`src/rtl/contador_ud_ctrl_pkg.sv`:
```
// Shared types and defaults for the bounded up/down counter sequencer.
package contador_pkg;

   localparam int WIDTH_DEF   = 4;
   localparam int PRESC_W_DEF = 8;

   typedef enum logic [1:0] {
      UP_ONCE    = 2'd0,
      DOWN_ONCE  = 2'd1,
      PINGPONG   = 2'd2,
      PINGPONG_N = 2'd3
   } mode_t;

   typedef enum logic [1:0] {
      IDLE = 2'd0,
      UP   = 2'd1,
      DOWN = 2'd2,
      DONE = 2'd3
   } state_t;

   // A round-trip request of zero still runs one full trip.
   function automatic logic [3:0] alvo_ciclos(input logic [3:0] ciclos);
      return (ciclos == 4'd0) ? 4'd1 : ciclos;
   endfunction

endpackage

```
`src/rtl/contador_ud_ctrl_if.sv`:
```
// Command/status bundle between the control logic (master) and the counter sequencer (slave).
interface contador_ud_ctrl_if #(
   parameter int WIDTH   = 4,
   parameter int PRESC_W = 8
) ();

   logic               start;
   logic               stop;
   logic [1:0]         mode;
   logic [WIDTH-1:0]   lim_lo;
   logic [WIDTH-1:0]   lim_hi;
   logic [PRESC_W-1:0] presc;
   logic [3:0]         ciclos;
   logic [WIDTH-1:0]   saida;
   logic               direcao;
   logic               busy;
   logic               done;
   logic               erro;

   modport master (
      output start, stop, mode, lim_lo, lim_hi, presc, ciclos,
      input  saida, direcao, busy, done, erro
   );

   modport slave (
      input  start, stop, mode, lim_lo, lim_hi, presc, ciclos,
      output saida, direcao, busy, done, erro
   );

endinterface

```
`src/rtl/contador_ud_ctrl_gerador_tick.sv`:
```
// Step prescaler: tick fires when the count reaches the period, then the count restarts at zero.
module gerador_tick #(
   parameter int PRESC_W = 8
) (
   input  logic               clock,
   input  logic               resert,
   input  logic               clr,
   input  logic               en,
   input  logic [PRESC_W-1:0] periodo,
   output logic               tick
);

   localparam logic [PRESC_W-1:0] UM = {{(PRESC_W-1){1'b0}}, 1'b1};

   logic [PRESC_W-1:0] cnt_r;
   logic [PRESC_W-1:0] cnt_s;

   assign tick = en && (cnt_r == periodo);

   // Next prescaler count: clear wins, otherwise wrap on tick or advance while enabled.
   always_comb begin
      cnt_s = cnt_r;
      if (clr) begin
         cnt_s = '0;
      end else if (en) begin
         if (tick) begin
            cnt_s = '0;
         end else begin
            cnt_s = cnt_r + UM;
         end
      end else begin
         cnt_s = cnt_r;
      end
   end

   // Prescaler count register.
   always_ff @(posedge clock or posedge resert) begin
      if (resert) begin
         cnt_r <= '0;
      end else begin
         cnt_r <= cnt_s;
      end
   end

endmodule

```
`src/rtl/contador_ud_ctrl.sv`:
```
// Bounded up/down counter sequencer: single or ping-pong sweeps between shadowed limits,
// one step per prescaler tick, with a one-step dwell at each turning point.
module contador_ud_ctrl
   import contador_pkg::*;
#(
   parameter int WIDTH   = WIDTH_DEF,
   parameter int PRESC_W = PRESC_W_DEF
) (
   input  logic              clock,
   input  logic              resert,
   contador_ud_ctrl_if.slave bus
);

   localparam logic [WIDTH-1:0] UM = {{(WIDTH-1){1'b0}}, 1'b1};

   state_t             state_r,  state_s;
   mode_t              mode_r,   mode_s;
   logic [WIDTH-1:0]   lo_r,     lo_s;
   logic [WIDTH-1:0]   hi_r,     hi_s;
   logic [PRESC_W-1:0] presc_r,  presc_s;
   logic [3:0]         ciclos_r, ciclos_s;
   logic [3:0]         rt_r,     rt_s;
   logic [WIDTH-1:0]   saida_r,  saida_s;
   logic               dir_r,    dir_s;
   logic               busy_r,   busy_s;
   logic               done_r,   done_s;
   logic               erro_r,   erro_s;
   logic               tick_s;
   logic               clr_s;

   // The prescaler only runs while sweeping, so every load starts it from zero.
   assign clr_s = (state_r != UP) && (state_r != DOWN);

   gerador_tick #(.PRESC_W(PRESC_W)) u_tick (
      .clock   (clock),
      .resert  (resert),
      .clr     (clr_s),
      .en      (!clr_s),
      .periodo (presc_r),
      .tick    (tick_s)
   );

   // Next-state, shadow and datapath decisions; stop outranks a coincident tick.
   always_comb begin
      state_s  = state_r;
      mode_s   = mode_r;
      lo_s     = lo_r;
      hi_s     = hi_r;
      presc_s  = presc_r;
      ciclos_s = ciclos_r;
      rt_s     = rt_r;
      saida_s  = saida_r;
      dir_s    = dir_r;
      busy_s   = busy_r;
      done_s   = 1'b0;
      erro_s   = erro_r;
      case (state_r)
         IDLE: begin
            if (bus.start) begin
               if (bus.lim_lo > bus.lim_hi) begin
                  erro_s = 1'b1;
               end else begin
                  mode_s   = mode_t'(bus.mode);
                  lo_s     = bus.lim_lo;
                  hi_s     = bus.lim_hi;
                  presc_s  = bus.presc;
                  ciclos_s = bus.ciclos;
                  rt_s     = 4'd0;
                  erro_s   = 1'b0;
                  busy_s   = 1'b1;
                  if (mode_t'(bus.mode) == DOWN_ONCE) begin
                     saida_s = bus.lim_hi;
                     dir_s   = 1'b1;
                     state_s = DOWN;
                  end else begin
                     saida_s = bus.lim_lo;
                     dir_s   = 1'b0;
                     state_s = UP;
                  end
               end
            end else begin
               state_s = IDLE;
            end
         end
         UP: begin
            if (bus.stop) begin
               state_s = IDLE;
               busy_s  = 1'b0;
            end else if (tick_s) begin
               if (saida_r < hi_r) begin
                  saida_s = saida_r + UM;
               end else if (mode_r == UP_ONCE) begin
                  state_s = DONE;
                  busy_s  = 1'b0;
                  done_s  = 1'b1;
               end else begin
                  dir_s   = 1'b1;
                  state_s = DOWN;
               end
            end else begin
               state_s = UP;
            end
         end
         DOWN: begin
            if (bus.stop) begin
               state_s = IDLE;
               busy_s  = 1'b0;
            end else if (tick_s) begin
               if (saida_r > lo_r) begin
                  saida_s = saida_r - UM;
               end else begin
                  case (mode_r)
                     PINGPONG: begin
                        dir_s   = 1'b0;
                        state_s = UP;
                     end
                     PINGPONG_N: begin
                        rt_s = rt_r + 4'd1;
                        if (rt_s == alvo_ciclos(ciclos_r)) begin
                           state_s = DONE;
                           busy_s  = 1'b0;
                           done_s  = 1'b1;
                        end else begin
                           dir_s   = 1'b0;
                           state_s = UP;
                        end
                     end
                     default: begin
                        state_s = DONE;
                        busy_s  = 1'b0;
                        done_s  = 1'b1;
                     end
                  endcase
               end
            end else begin
               state_s = DOWN;
            end
         end
         DONE: begin
            state_s = IDLE;
         end
         default: begin
            state_s = IDLE;
            busy_s  = 1'b0;
         end
      endcase
   end

   // State, shadow configuration and output registers.
   always_ff @(posedge clock or posedge resert) begin
      if (resert) begin
         state_r  <= IDLE;
         mode_r   <= UP_ONCE;
         lo_r     <= '0;
         hi_r     <= '0;
         presc_r  <= '0;
         ciclos_r <= 4'd0;
         rt_r     <= 4'd0;
         saida_r  <= '0;
         dir_r    <= 1'b0;
         busy_r   <= 1'b0;
         done_r   <= 1'b0;
         erro_r   <= 1'b0;
      end else begin
         state_r  <= state_s;
         mode_r   <= mode_s;
         lo_r     <= lo_s;
         hi_r     <= hi_s;
         presc_r  <= presc_s;
         ciclos_r <= ciclos_s;
         rt_r     <= rt_s;
         saida_r  <= saida_s;
         dir_r    <= dir_s;
         busy_r   <= busy_s;
         done_r   <= done_s;
         erro_r   <= erro_s;
      end
   end

   assign bus.saida   = saida_r;
   assign bus.direcao = dir_r;
   assign bus.busy    = busy_r;
   assign bus.done    = done_r;
   assign bus.erro    = erro_r;

endmodule
```
`src/flat_wrapper.sv`:
```
// flat-port wrapper written by rule: the top's interface ports become plain ports
module contador_ud_ctrl_flat import contador_pkg::*;
#(
   parameter int WIDTH   = WIDTH_DEF,
   parameter int PRESC_W = PRESC_W_DEF
)
  (clock, resert, bus_start, bus_stop, bus_mode, bus_lim_lo, bus_lim_hi, bus_presc, bus_ciclos, bus_saida, bus_direcao, bus_busy, bus_done, bus_erro);
  contador_ud_ctrl_if #(.WIDTH(WIDTH), .PRESC_W(PRESC_W)) bus_i ();
  input  logic clock;
  input  logic resert;
  input wire logic [$bits(bus_i.start)-1:0] bus_start;
  input wire logic [$bits(bus_i.stop)-1:0] bus_stop;
  input wire logic [$bits(bus_i.mode)-1:0] bus_mode;
  input wire logic [$bits(bus_i.lim_lo)-1:0] bus_lim_lo;
  input wire logic [$bits(bus_i.lim_hi)-1:0] bus_lim_hi;
  input wire logic [$bits(bus_i.presc)-1:0] bus_presc;
  input wire logic [$bits(bus_i.ciclos)-1:0] bus_ciclos;
  output wire logic [$bits(bus_i.saida)-1:0] bus_saida;
  output wire logic [$bits(bus_i.direcao)-1:0] bus_direcao;
  output wire logic [$bits(bus_i.busy)-1:0] bus_busy;
  output wire logic [$bits(bus_i.done)-1:0] bus_done;
  output wire logic [$bits(bus_i.erro)-1:0] bus_erro;
  assign bus_i.start = bus_start;
  assign bus_i.stop = bus_stop;
  assign bus_i.mode = bus_mode;
  assign bus_i.lim_lo = bus_lim_lo;
  assign bus_i.lim_hi = bus_lim_hi;
  assign bus_i.presc = bus_presc;
  assign bus_i.ciclos = bus_ciclos;
  assign bus_saida = bus_i.saida;
  assign bus_direcao = bus_i.direcao;
  assign bus_busy = bus_i.busy;
  assign bus_done = bus_i.done;
  assign bus_erro = bus_i.erro;
  contador_ud_ctrl #(.WIDTH(WIDTH), .PRESC_W(PRESC_W)) u_core (.clock(clock), .resert(resert), .bus(bus_i));
endmodule
```
`config.mk`:
```
export PLATFORM = asap7
export DESIGN_NAME = contador_ud_ctrl_flat
export DESIGN_NICKNAME = d
export VERILOG_FILES = /design/src/rtl/contador_ud_ctrl_pkg.sv /design/src/rtl/contador_ud_ctrl_if.sv /design/src/rtl/contador_ud_ctrl_gerador_tick.sv /design/src/rtl/contador_ud_ctrl.sv /design/src/flat_wrapper.sv
export SDC_FILE = /design/constraint.sdc
export NUM_CORES = 1
export LEC_CHECK = 0
export BUFFER_PORTS_ARGS = -buffer_cell BUFx4_ASAP7_75t_R
export CAP_MARGIN = 20
export CORE_UTILIZATION = 60
export CORNER = WC
export DETAILED_ROUTE_END_ITERATION = 16
export PLACE_DENSITY = 0.86
export SKIP_CTS_REPAIR_TIMING = 1
export SYNTH_ARGS = -nofsm -noshare
export SYNTH_HDL_FRONTEND = slang
export SYNTH_HIERARCHICAL = 1
export SYNTH_MINIMUM_KEEP_SIZE = 0
export SYNTH_SLANG_ARGS = --single-unit
export TNS_END_PERCENT = 100
```
`constraint.sdc`:
```
# times in ps, capacitances in fF
create_clock -name clock -period 840 [get_ports clock]
set_clock_uncertainty 20 [all_clocks]
set_input_delay 42 -clock clock [delete_from_list [all_inputs] [get_ports clock]]
set_output_delay 42 -clock clock [all_outputs]
set_load 2 [all_outputs]
```
==> summary.md, run 1 <==
| Metric | Value |
|---|---|
| Final hold vios | 0 |
| Min Clock Period, post-route | 784.2 ps |
| DR DRC count | 0 |
| CP Class | flip-flop to flip-flop |
| Fmax | 1275 MHz |
| Total Power | 247.7 uW |
| Clock tree sinks | 44 |
| Chip Width | 10.55 um |
| Grt ovf | 0 |
| Share of layout cells above drive strength 1 | 41.20% |
| Ys flop type | DFFASRHQNx1 |
| H-tree lvl count | 2 |
| Worst Hold Class | primary input to flip-flop |
| Worst-path fanout max | 9 |
| Crit path buf inv count | 1 |
| Crit path cell chain | NAND2x1, NAND2x2, OAI21x1, AO221x1, OR5x1, NOR2x1, INVx1, OR5x1, AO21x1, AOI22x1, NOR2x1, AO21x1 |
| IO buf count | 33 |
| Routed wire per std cell | around 1.7 um |
| Area growth syn-to-layout | 17.91% |
| Clk pin slew, worst setup/hold paths | 62 ps |
| Power density over the cells | 4788 nW/um^2 |
| Core area | roughly 71 sq um |
| Asr flop ratio synth | 100.0% |
| Post-synthesis cell type count | 39 |
| ANT nets after route | 0 |
| Initial DRC Count | 108 |
| Die area | 111.3 sq um |
| Crit end category | flip-flop |
| Setup_tns | 0 ps |
| CP required | 900 ps |
| CTS tree | done |
| IR drop worst, VDD | around 1.4 mV |
| Mapped Avg Cell Area | 0.1371 sq um |
| Global Route Usage Sum | 9.411% |
| Antenna diode count | 0 |
| Die Ht | 10.55 um |
| Post-DP HPWL | 619.1 um |
| Post-Synthesis Cells | 320 |
| Arr. time, crit path | 845 ps |
| Final setup margin | 55.77 ps |
| Slew Limit Fails | 0 |
| Largest stage delay on the critical path | between 100 and 150 ps |
| Final setup viols | 0 |
| Rel. slew slack | 26.30% |
| Number of synthesis warnings | 34 |
| Slew @ Worst Pin | ~240 ps |
| Top-count cell post-synth | DFFASRHQNx1 |
| Root Driver | BUFx2 |
| Area leader, netlist | DFFASRHQNx1 |
| Vias in the first global route | 2868 |
| Pre-CTS setup slack | 73.66 ps |
| Starting Density | 61.82% |
| GP Congestion | 0.5661 |
| First-pass GRT wire length | roughly 1.4 mm |
| Worst path top cell family by delay | simple AND/OR/NAND/NOR gates |
| # nets final | roughly 440 |
| Slowest CP cell | DFFASRHQNx1 |
| Top cells by area, synth | DFFASRHQNx1 38%, OA21x2 6.3%, NAND2x1 4.6%, INVx1 4.2%, OA211x2 3.5% |
| Flops & latches, synth | 44 |
| Top cells by count, synth | 44 x DFFASRHQNx1, 42 x INVx1, 27 x OA21x2 |
| Post-synth top area share | 38.02% |
| Leak Pwr | roughly 500 nW |
| Post-Syn Area | roughly 44 sq um |
| Max Cap Viol | 0 |
| Vias/cell | 6.878 |
| Clock Latency Late Sink | a little over 80 ps |
| DR vias | 3281 |
| CP startpoint kind | flip-flop |
| TritonRoute pass-1 iters | 3 |
| RSZ-0062 raised after global routing | no |
| Total Wirelength | between 800 and 900 um |
| Crit share post-route | 93.36% |
| Sequential-to-total area share from yosys stat | 38.02% |
| Bufs on Longest Clock Path | 2 |
| I/O Pins | 34 |
| FP Rows | 31 |
| Status | completed |
| CTS Buf Count | 5 |
| Pin count of the biggest net entering global routing | 37 |
[through the flow]
step | cells | util [%] | hold slack (ps) | instance area (sq um)
finish | 477 | 72.90 | 6.634 | 51.73
global route | 477 | 72.90 | 1.937 | 51.73
CTS | 449 | 70.02 | -36.42 | 49.69
detailed placement | 442 | 69.10 | 69.24 | 49.03
global placement | 442 | 69.10 | 69.07 | 49.03
floorplan | 362 | - | 20.02 | 45.71
[final timing paths]
| check | start | end | slack (ps) | cells past startpoint |
|---|---|---|---|---|
| min in group asynchronous | resert | u_core/u_tick/cnt_r[2] | 18 | 4 |
| min | bus_lim_lo[1] | u_core/lo_r[1] | 7 | 3 |
| max reg2reg | u_core/state_r[1] | u_core/rt_r[0] | 56 | 12 |
| max | u_core/state_r[1] | u_core/rt_r[0] | 56 | 12 |
| min reg2reg | u_core/bus.direcao | u_core/bus.direcao | 78 | 2 |
| max in group asynchronous | resert | u_core/bus.done | 714 | 3 |
[per-layer routing]
metal / wire, um / part of all wire (%) / up-vias / global-route usage [%]
M7: 0 / 0 / - / 0
M6: 0 / 0 / 0 / 0
M5: 17 / 2.0 / 0 / 2.128
M4: 89 / 11 / 23 / 2.519
M3: 413 / 50 / 225 / 18.19
M2: 313 / 38 / 1805 / 23.15
M1: - / - / 1228 / -
[cells by family after synthesis]
| logic type | count (synthesis) | synth area share (%) |
|---|---|---|
| AO/OA/AOI/OAI | 93 | 24.96 |
| XOR/XNOR | 19 | 6.979 |
| adder cells (fa/ha/maj) | 1 | 0.4653 |
| buffers and inverters | 66 | 9.771 |
| flip-flops | 44 | 38.02 |
| other | 2 | 0.1994 |
| AND/OR/NAND/NOR | 95 | 19.61 |
[final cells by class]
class	instances	area (sq um)
tie	44	1.925
fill	379	19.23
multi-input combinational	208	22.82
tap	62	1.808
timing repair buffer	65	5.701
clock buffer	6	0.5686
sequential	44	16.68
clock inverter	1	0.08748
inverter	47	2.143
[flip-flops by register name (all words and copies together) (netlist names)]
register / cells
u_core/presc_r: 8
u_core/u_tick/cnt_r: 8
u_core/state_r: 2
u_core/bus.busy: 1
u_core/rt_r: 4
u_core/mode_r: 2
u_core/bus.done: 1
u_core/ciclos_r: 4
u_core/bus.direcao: 1
u_core/bus.erro: 1
u_core/hi_r: 4
u_core/lo_r: 4
u_core/bus.saida: 4
[placed cells by master, fill, tap and decap left out, types with 2 or more instances in the layout]
cell type     n
DFFASRHQNx1  44
TIEHIx1      44
INVx1        41
BUFx2        37
BUFx4        33
OA21x2       27
NAND2x1      23
OR2x2        17
AO21x1       16
OA211x2      13
OR3x1        11
NOR2x1       11
AND3x1       11
AND2x2       10
XOR2x2        9
XNOR2x2       9
OAI21x1       7
INVx2         6
AO22x1        6
AO221x1       6
OR4x1         5
AO32x1        3
AOI21x1       3
AOI22x1       3
AO222x2       2
AO211x2       2
OR5x1         2
OAI22x1       2
[power breakdown]
part	total, mW	switching [mW]	leakage, nW	internal (mW)
combinational	0.139	0.0697	391	0.0689
clock	0.0246	0.0154	10.4	0.00923
sequential	0.0840	0.0150	104	0.0690
[worst min-delay path: cells and delay by family]
kind                   cells  cell delay, ps
AO/OA/AOI/OAI              1              37
buffers and inverters      2              65
(Power assumes the default switching activity.)
==> run 2: changes to the inputs <==
--- a/config.mk
+++ b/config.mk
@@ -7,14 +7,13 @@
 export LEC_CHECK = 0
 export BUFFER_PORTS_ARGS = -buffer_cell BUFx4_ASAP7_75t_R
 export CAP_MARGIN = 20
-export CORE_UTILIZATION = 60
+export CORE_UTILIZATION = 59
 export CORNER = WC
 export DETAILED_ROUTE_END_ITERATION = 16
 export PLACE_DENSITY = 0.86
+export REMOVE_ABC_BUFFERS = 1
 export SKIP_CTS_REPAIR_TIMING = 1
 export SYNTH_ARGS = -nofsm -noshare
 export SYNTH_HDL_FRONTEND = slang
-export SYNTH_HIERARCHICAL = 1
-export SYNTH_MINIMUM_KEEP_SIZE = 0
 export SYNTH_SLANG_ARGS = --single-unit
 export TNS_END_PERCENT = 100
==> run 2 against run 1 <==
  * First-iteration DRC count fell by 34%
  * Via count is 5.7% lower
  * Clock-buffer cell count is 1 lower
  * Synthesized area down 6.3%
  * Synthesized cell count shrank 8.8%
  * Maximum frequency grew 34%
  * Die area decreased by 3.8%
==> summary.md, run 2 <==
| Metric | Value |
|---|---|
| Status | completed |
| Setup_tns | 0 ps |
| Worst R2R End | u_core.ciclos_r[0] |
| Largest stage delay on the critical path | 166 ps |
| CTS Buf Count | 5 |
| Die Ht | 10.35 um |
| Clock Latency Late Sink | 85 ps |
| Root Driver | BUFx2 |
| Worst reg2reg path depth | 5 |
| Fillers | between 300 and 400 |
| Setup crit start | u_core.state_r[1] |
| Area leader, netlist | DFFASRHQNx1 |
| Rel. slew slack | 43.96% |
| Vias/cell | 6.553 |
| Arr. time, crit path | 621 ps |
| Combinational share of power | 54.0% |
| Antenna diode count | 0 |
| Routed wire per std cell | 1.650 um |
| Worst hold stages | 4 |
| Cell internal pwr | between 150 and 200 uW |
| Mapped Avg Cell Area | between 0.1 and 0.15 sq um |
| R2R setup slack | 254 ps |
| Top cells by count, synth | 44 x DFFASRHQNx1, 31 x NAND2x1, 27 x INVx1 |
| Post-synthesis cell type count | 37 |
| Share of layout cells above drive strength 1 | a little over two fifths |
| CTS tree | done |
| Clock share of power | ~9.2% |
| Final hold vios | 0 |
| Crit end category | flip-flop |
| Crit path buf inv count | 1 |
| CP required | 875 ps |
| CP Class | flip-flop to flip-flop |
| Most frequent cells in the layout | 48 x BUFx2, 44 x DFFASRHQNx1, 44 x TIEHIx1 |
| Multi-input logic area | 22.42 sq um |
| Biggest regs | u_core.presc_r (8), u_core.u_tick.cnt_r (8) |
| Global Route Usage Sum | under 10% |
| Post-synth top area share | 40.57% |
| Finished Core Util | 76.19% |
| Ys flop type | DFFASRHQNx1 |
| Simple-Gate Fraction of Synth Area | between 20% and 30% |
| Switching power | 100.7 uW |
| Sequential Power Share | 36.8% |
| First-pass GRT wire length | around 1.2 mm |
| Crit share post-route | 69.73% |
| Pin count of the biggest net entering global routing | 31 |
| Slew Limit Fails | 0 |
| Total Power | 255.6 uW |
| Worst path top cell family by delay | simple AND/OR/NAND/NOR gates |
| Fmax | 1707 MHz |
| Worst Hold Class | primary input to flip-flop |
| H-tree lvl count | 2 |
| Number of synthesis warnings | 1 |
| M3 routed wirelength | 388 um |
| # nets final | 438 |
| DR DRC count | 0 |
| DR top layer | M5 |
| Core area | 67.36 sq um |
| Reg area | 16.68 sq um |
| Sequential-to-total area share from yosys stat | 40.57% |
| Hold Startpoint | bus_lim_lo[2] |
| Chip Width | 10.35 um |
| Initial DRC Count | 71 |
| Asr flop ratio synth | 100.0% |
| Xor/xnor share of the synthesized area | 6.631% |
| Flops & latches, synth | 44 |
| Pre-CTS setup slack | 264.7 ps |
| GP Congestion | 0.6410 |
| Slowest CP cell | DFFASRHQNx1 |
| Hold path endpoint | u_core.lo_r[2] |
| Total Wirelength | 779 um |
| M4 wire length | 79 um |
| Crit path cell chain | AND3x1, NAND2x1, BUFx3, NOR2x1, AOI21x1 |
| Final setup margin | between 200 and 300 ps |
| Wire length on M2 | 288 um |
| Max Cap Viol | 0 |
| Area growth syn-to-layout | 24.82% |
| IO buf count | 33 |
| Vias in the first global route | 2719 |
| Top-count cell post-synth | DFFASRHQNx1 |
| DR vias | between 3000 and 4000 |
| Critical R2R Launch | u_core.state_r[1] |
| Compound-gate portion of the synthesized area | 24.89% |
| Die area | 107.1 sq um |
| Leak Pwr | 501.0 nW |
| Post-Syn Area | 41.12 sq um |
| CP startpoint kind | flip-flop |
| TritonRoute pass-1 iters | 3 |
| Min Clock Period, post-route | between 500 and 600 ps |
| Bufs on Longest Clock Path | 2 |
| Final setup viols | 0 |
| I/O Pins | 34 |
| Adder-Cell Fraction of Synth Area | 1.135% |
| Switching Fraction | 39.40% |
| RSZ-0062 raised after global routing | no |
| FP Rows | 30 |
| Worst-path fanout max | 30 |
| Starting Density | between 60% and 70% |
| Grt ovf | 0 |
| Clock tree sinks | 44 |
| Post-Synthesis Cells | about 290 |
| ANT nets after route | 0 |
| Power density over the cells | 4980 nW/um^2 |
| IR drop worst, VDD | between 1 and 1.5 mV |
| Commonest non-fill, non-tap cell in the layout | BUFx2 |
| Main combinational cell family by area after synthesis | compound AO/OA/AOI/OAI gates |
| Clk pin slew, worst setup/hold paths | 68 ps |
| Slew @ Worst Pin | 179.3 ps |
| Post-DP HPWL | 579.9 um |
| Top cells by area, synth | DFFASRHQNx1 41%, NAND2x1 6.6%, OA21x2 6.5%, AO21x1 5.5%, XNOR2x2 5.1% |
## run 2: layer usage
layer,track usage (%),vias to the layer above
M3,17.13,215
M2,20.78,1660
M5,2.437,0
M1,-,1192
M6,0,0
M7,0,-
M4,2.678,26
## run 2: worst max path at each step
stage               slack, ps  depth (start not counted)                  end
floorplan                 235                          4   u_core.ciclos_r[0]
global placement          275                          8  u_core.bus.saida[2]
detailed placement        265                          8  u_core.bus.saida[2]
CTS                       260                          5   u_core.ciclos_r[0]
global route              229                          7  u_core.bus.saida[1]
finish                    254                          5   u_core.ciclos_r[0]
## run 2: metrics by stage
stage | instance area [sq um] | cells | hold slack (ps)
finish | 51.32 | 472 | 6.999
global route | 51.32 | 472 | 3.694
CTS | 48.26 | 430 | -38.89
detailed placement | 47.62 | 422 | 65.44
global placement | 47.62 | 422 | 65.00
floorplan | 42.33 | 327 | 29.01
## run 2: cells by family (layout without fill, tap and decap cells)
kind of cell | Yosys count | in the layout
buf+inv | 37 | 114
fa+ha+maj | 3 | 3
compound gates | 92 | 92
simple gates | 98 | 98
flops | 44 | 44
xor+xnor | 17 | 17
other cells | 1 | 44
## run 2: final cells by class
class / instances / share of cell area [%]
Multi-Input combinational cell: 210 / 43.69
Sequential cell: 44 / 32.50
Timing Repair Buffer: 77 / 12.84
Tie cell: 44 / 3.750
Tap cell: 60 / 3.409
Inverter: 29 / 2.557
Clock buffer: 5 / 0.7102
Clock inverter: 3 / 0.5398
## run 2: power by group through the flow
stage	sequential [mW]	clock (mW)	combinational, mW
global route	0.0955	0.0254	0.144
CTS	0.0936	0.0241	0.135
finish	0.0940	0.0235	0.138
floorplan	0.0911	0	0.115
global placement	0.0945	0	0.133
detailed placement	0.0950	0	0.134
## run 2: tightest hold or removal path, delay by kind of cell
family | cells | cell delay [ps]
buffers and inverters | 2 | 52
AND/OR/NAND/NOR | 1 | 38
AO/OA/AOI/OAI | 1 | 14
==> run 3: changes to the inputs <==
==> constraint.sdc (replaced) <==
# times in ps, capacitances in fF
create_clock -name clock -period 601 [get_ports clock]
set_clock_uncertainty 20 [all_clocks]
set_input_delay 30.05 -clock clock [delete_from_list [all_inputs] [get_ports clock]]
set_output_delay 30.05 -clock clock [all_outputs]
set_load 2 [all_outputs]
==> run 3 against run 2 <==
  * Critical path depth is 2 higher
  * First-iteration DRC count is 21% higher
  * Worst setup slack worse by 200 ps
  * Power is 43% higher
  * Critical endpoint is now u_core.rt_r[1]
  * Worst hold slack worse by 4.8 ps
  * Critical path type unchanged
==> summary.md, run 3 (same netlist as run 2, synthesis figures left out) <==
| Metric | Value |
|---|---|
| Largest stage delay on the critical path | between 100 and 150 ps |
| Crit share post-route | between 90% and 100% |
| Worst path top cell family by delay | compound AO/OA/AOI/OAI gates |
| Post-DP HPWL | about 610 um |
| Slew Limit Fails | 0 |
| Die area | 107.1 sq um |
| Rel. slew slack | approximately 51% |
| Hold_ws | about 2.2 ps |
| CP startpoint kind | flip-flop |
| Vias in the first global route | 2676 |
| Placed Instance Area | 47.91 sq um |
| Most frequent cells in the layout | 53 x BUFx2, 44 x DFFASRHQNx1, 44 x TIEHIx1 |
| Core area | 67.36 sq um |
| I/O Pins | 34 |
| Initial DRC Count | 86 |
| Pin count of the biggest net entering global routing | 31 |
| Final setup viols | 0 |
| Worst-path fanout max | 5 |
| Routed wire per std cell | 1.681 um |
| Final hold vios | 0 |
| Crit end category | flip-flop |
| Clk pin slew, worst setup/hold paths | 64 ps |
| Biggest regs | u_core.presc_r (8), u_core.u_tick.cnt_r (8) |
| Root Driver | BUFx2 |
| Starting Density | 61.04% |
| CP required | 640 ps |
| Wire length on M2 | 261 um |
| M3 routed wirelength | 420 um |
| Clock tree sinks | 44 |
| # nets final | between 400 and 500 |
| Global Route Usage Sum | 8.872% |
| Area growth syn-to-layout | 26.28% |
| CTS Buf Count | 5 |
| Finished Core Util | a little under 80% |
| Chip Width | ~10 um |
| Arr. time, crit path | 581 ps |
| M4 wire length | 95 um |
| ANT nets after route | 0 |
| Setup_tns | 0 ps |
| CTS tree | done |
| FP Rows | 30 |
| Die Ht | 10.35 um |
| Total Power | 366.1 uW |
| Max Cap Viol | 0 |
| DR DRC count | 0 |
| Grt ovf | 0 |
| CP Class | flip-flop to flip-flop |
| IO buf count | 33 |
| Share of layout cells above drive strength 1 | 43.41% |
| TritonRoute pass-1 iters | 4 |
| Antenna diode count | 0 |
| RSZ-0062 raised after global routing | no |
| Commonest non-fill, non-tap cell in the layout | BUFx2 |
| IR drop worst, VDD | between 2 and 2.5 mV |
| Leak Pwr | just over 500 nW |
| Status | completed |
| DR vias | between 3000 and 4000 |
| Clock Latency Late Sink | 84 ps |
| Power density over the cells | 7050 nW/um^2 |
| H-tree lvl count | 2 |
| GP Congestion | 0.6426 |
| Fmax | roughly 1800 MHz |
| Vias/cell | 6.577 |
| Slew @ Worst Pin | ~160 ps |
| Post-route cell area | 51.92 sq um |
| Crit path buf inv count | 1 |
| Min Clock Period, post-route | approximately 540 ps |
| Slowest CP cell | DFFASRHQNx1 |
| Worst Hold Class | primary input to flip-flop |
| Total Wirelength | 802 um |
| Crit path cell chain | INVx1, AO21x1, AO32x1, OR3x1, AO221x1, NOR2x1, AO22x2 |
| First-pass GRT wire length | 1.246 mm |
| Bufs on Longest Clock Path | 2 |
[run 3: cell count changes in the layout (fill, tap and decap cells not counted)]
cell	delta
BUFx2	+5
BUFx10	+2
INVx3	-1
INVx4	-1
INVx5	+1
INVx6	-1
[run 3: where the power goes]
part / switching (mW) / internal (mW) / total, mW
clock: 0.0225 / 0.0186 / 0.0411
combinational: 0.0889 / 0.107 / 0.197
sequential: 0.0279 / 0.100 / 0.128
[run 3: final cells by class]
type | instances | area (sq um)
Tap cell | 60 | 1.750
Multi-Input combinational cell | 210 | 22.42
Fill cell | 350 | 15.44
Clock buffer | 7 | 0.7727
Sequential cell | 44 | 16.68
Clock inverter | 1 | 0.1021
Inverter | 29 | 1.312
Timing Repair Buffer | 82 | 6.955
Tie cell | 44 | 1.925
[run 3: per-layer routing]
metal / global-route usage [%] / share of wire [%] / vias up
M2: 20.41 / 33 / 1668
M3: 17.93 / 52 / 237
M7: 0 / 0 / -
M5: 2.321 / 3.0 / 2
M1: - / - / 1202
M4: 2.678 / 12 / 28
M6: 0 / 0 / 0
[run 3: worst paths after layout]
kind	end	startpoint	depth (start not counted)	slack [ps]
max in group asynchronous	u_core.hi_r[1]	resert	5	385
min	u_core.lo_r[0]	bus_lim_lo[0]	4	2
max reg2reg	u_core.rt_r[1]	u_core.bus.saida[1]	7	59
max	u_core.rt_r[1]	u_core.bus.saida[1]	7	59
min in group asynchronous	u_core.u_tick.cnt_r[5]	resert	4	16
min reg2reg	u_core.ciclos_r[0]	u_core.ciclos_r[0]	1	61
[run 3: worst register-to-register path: stages (launching register included)]
cell	delay (ps)
DFFASRHQNx1	130
INVx1	53
AO21x1	51
AO32x1	58
OR3x1	61
AO221x1	66
NOR2x1	37
AO22x2	41
[run 3: through the flow]
step           worst slack [ps]  instances
2_1_floorplan            -4.469        327
3_3_place_gp              88.61        426
3_5_place_dp              75.09        426
4_1_cts                   66.14        434
5_1_grt                   51.51        477
6_report                  59.05        477
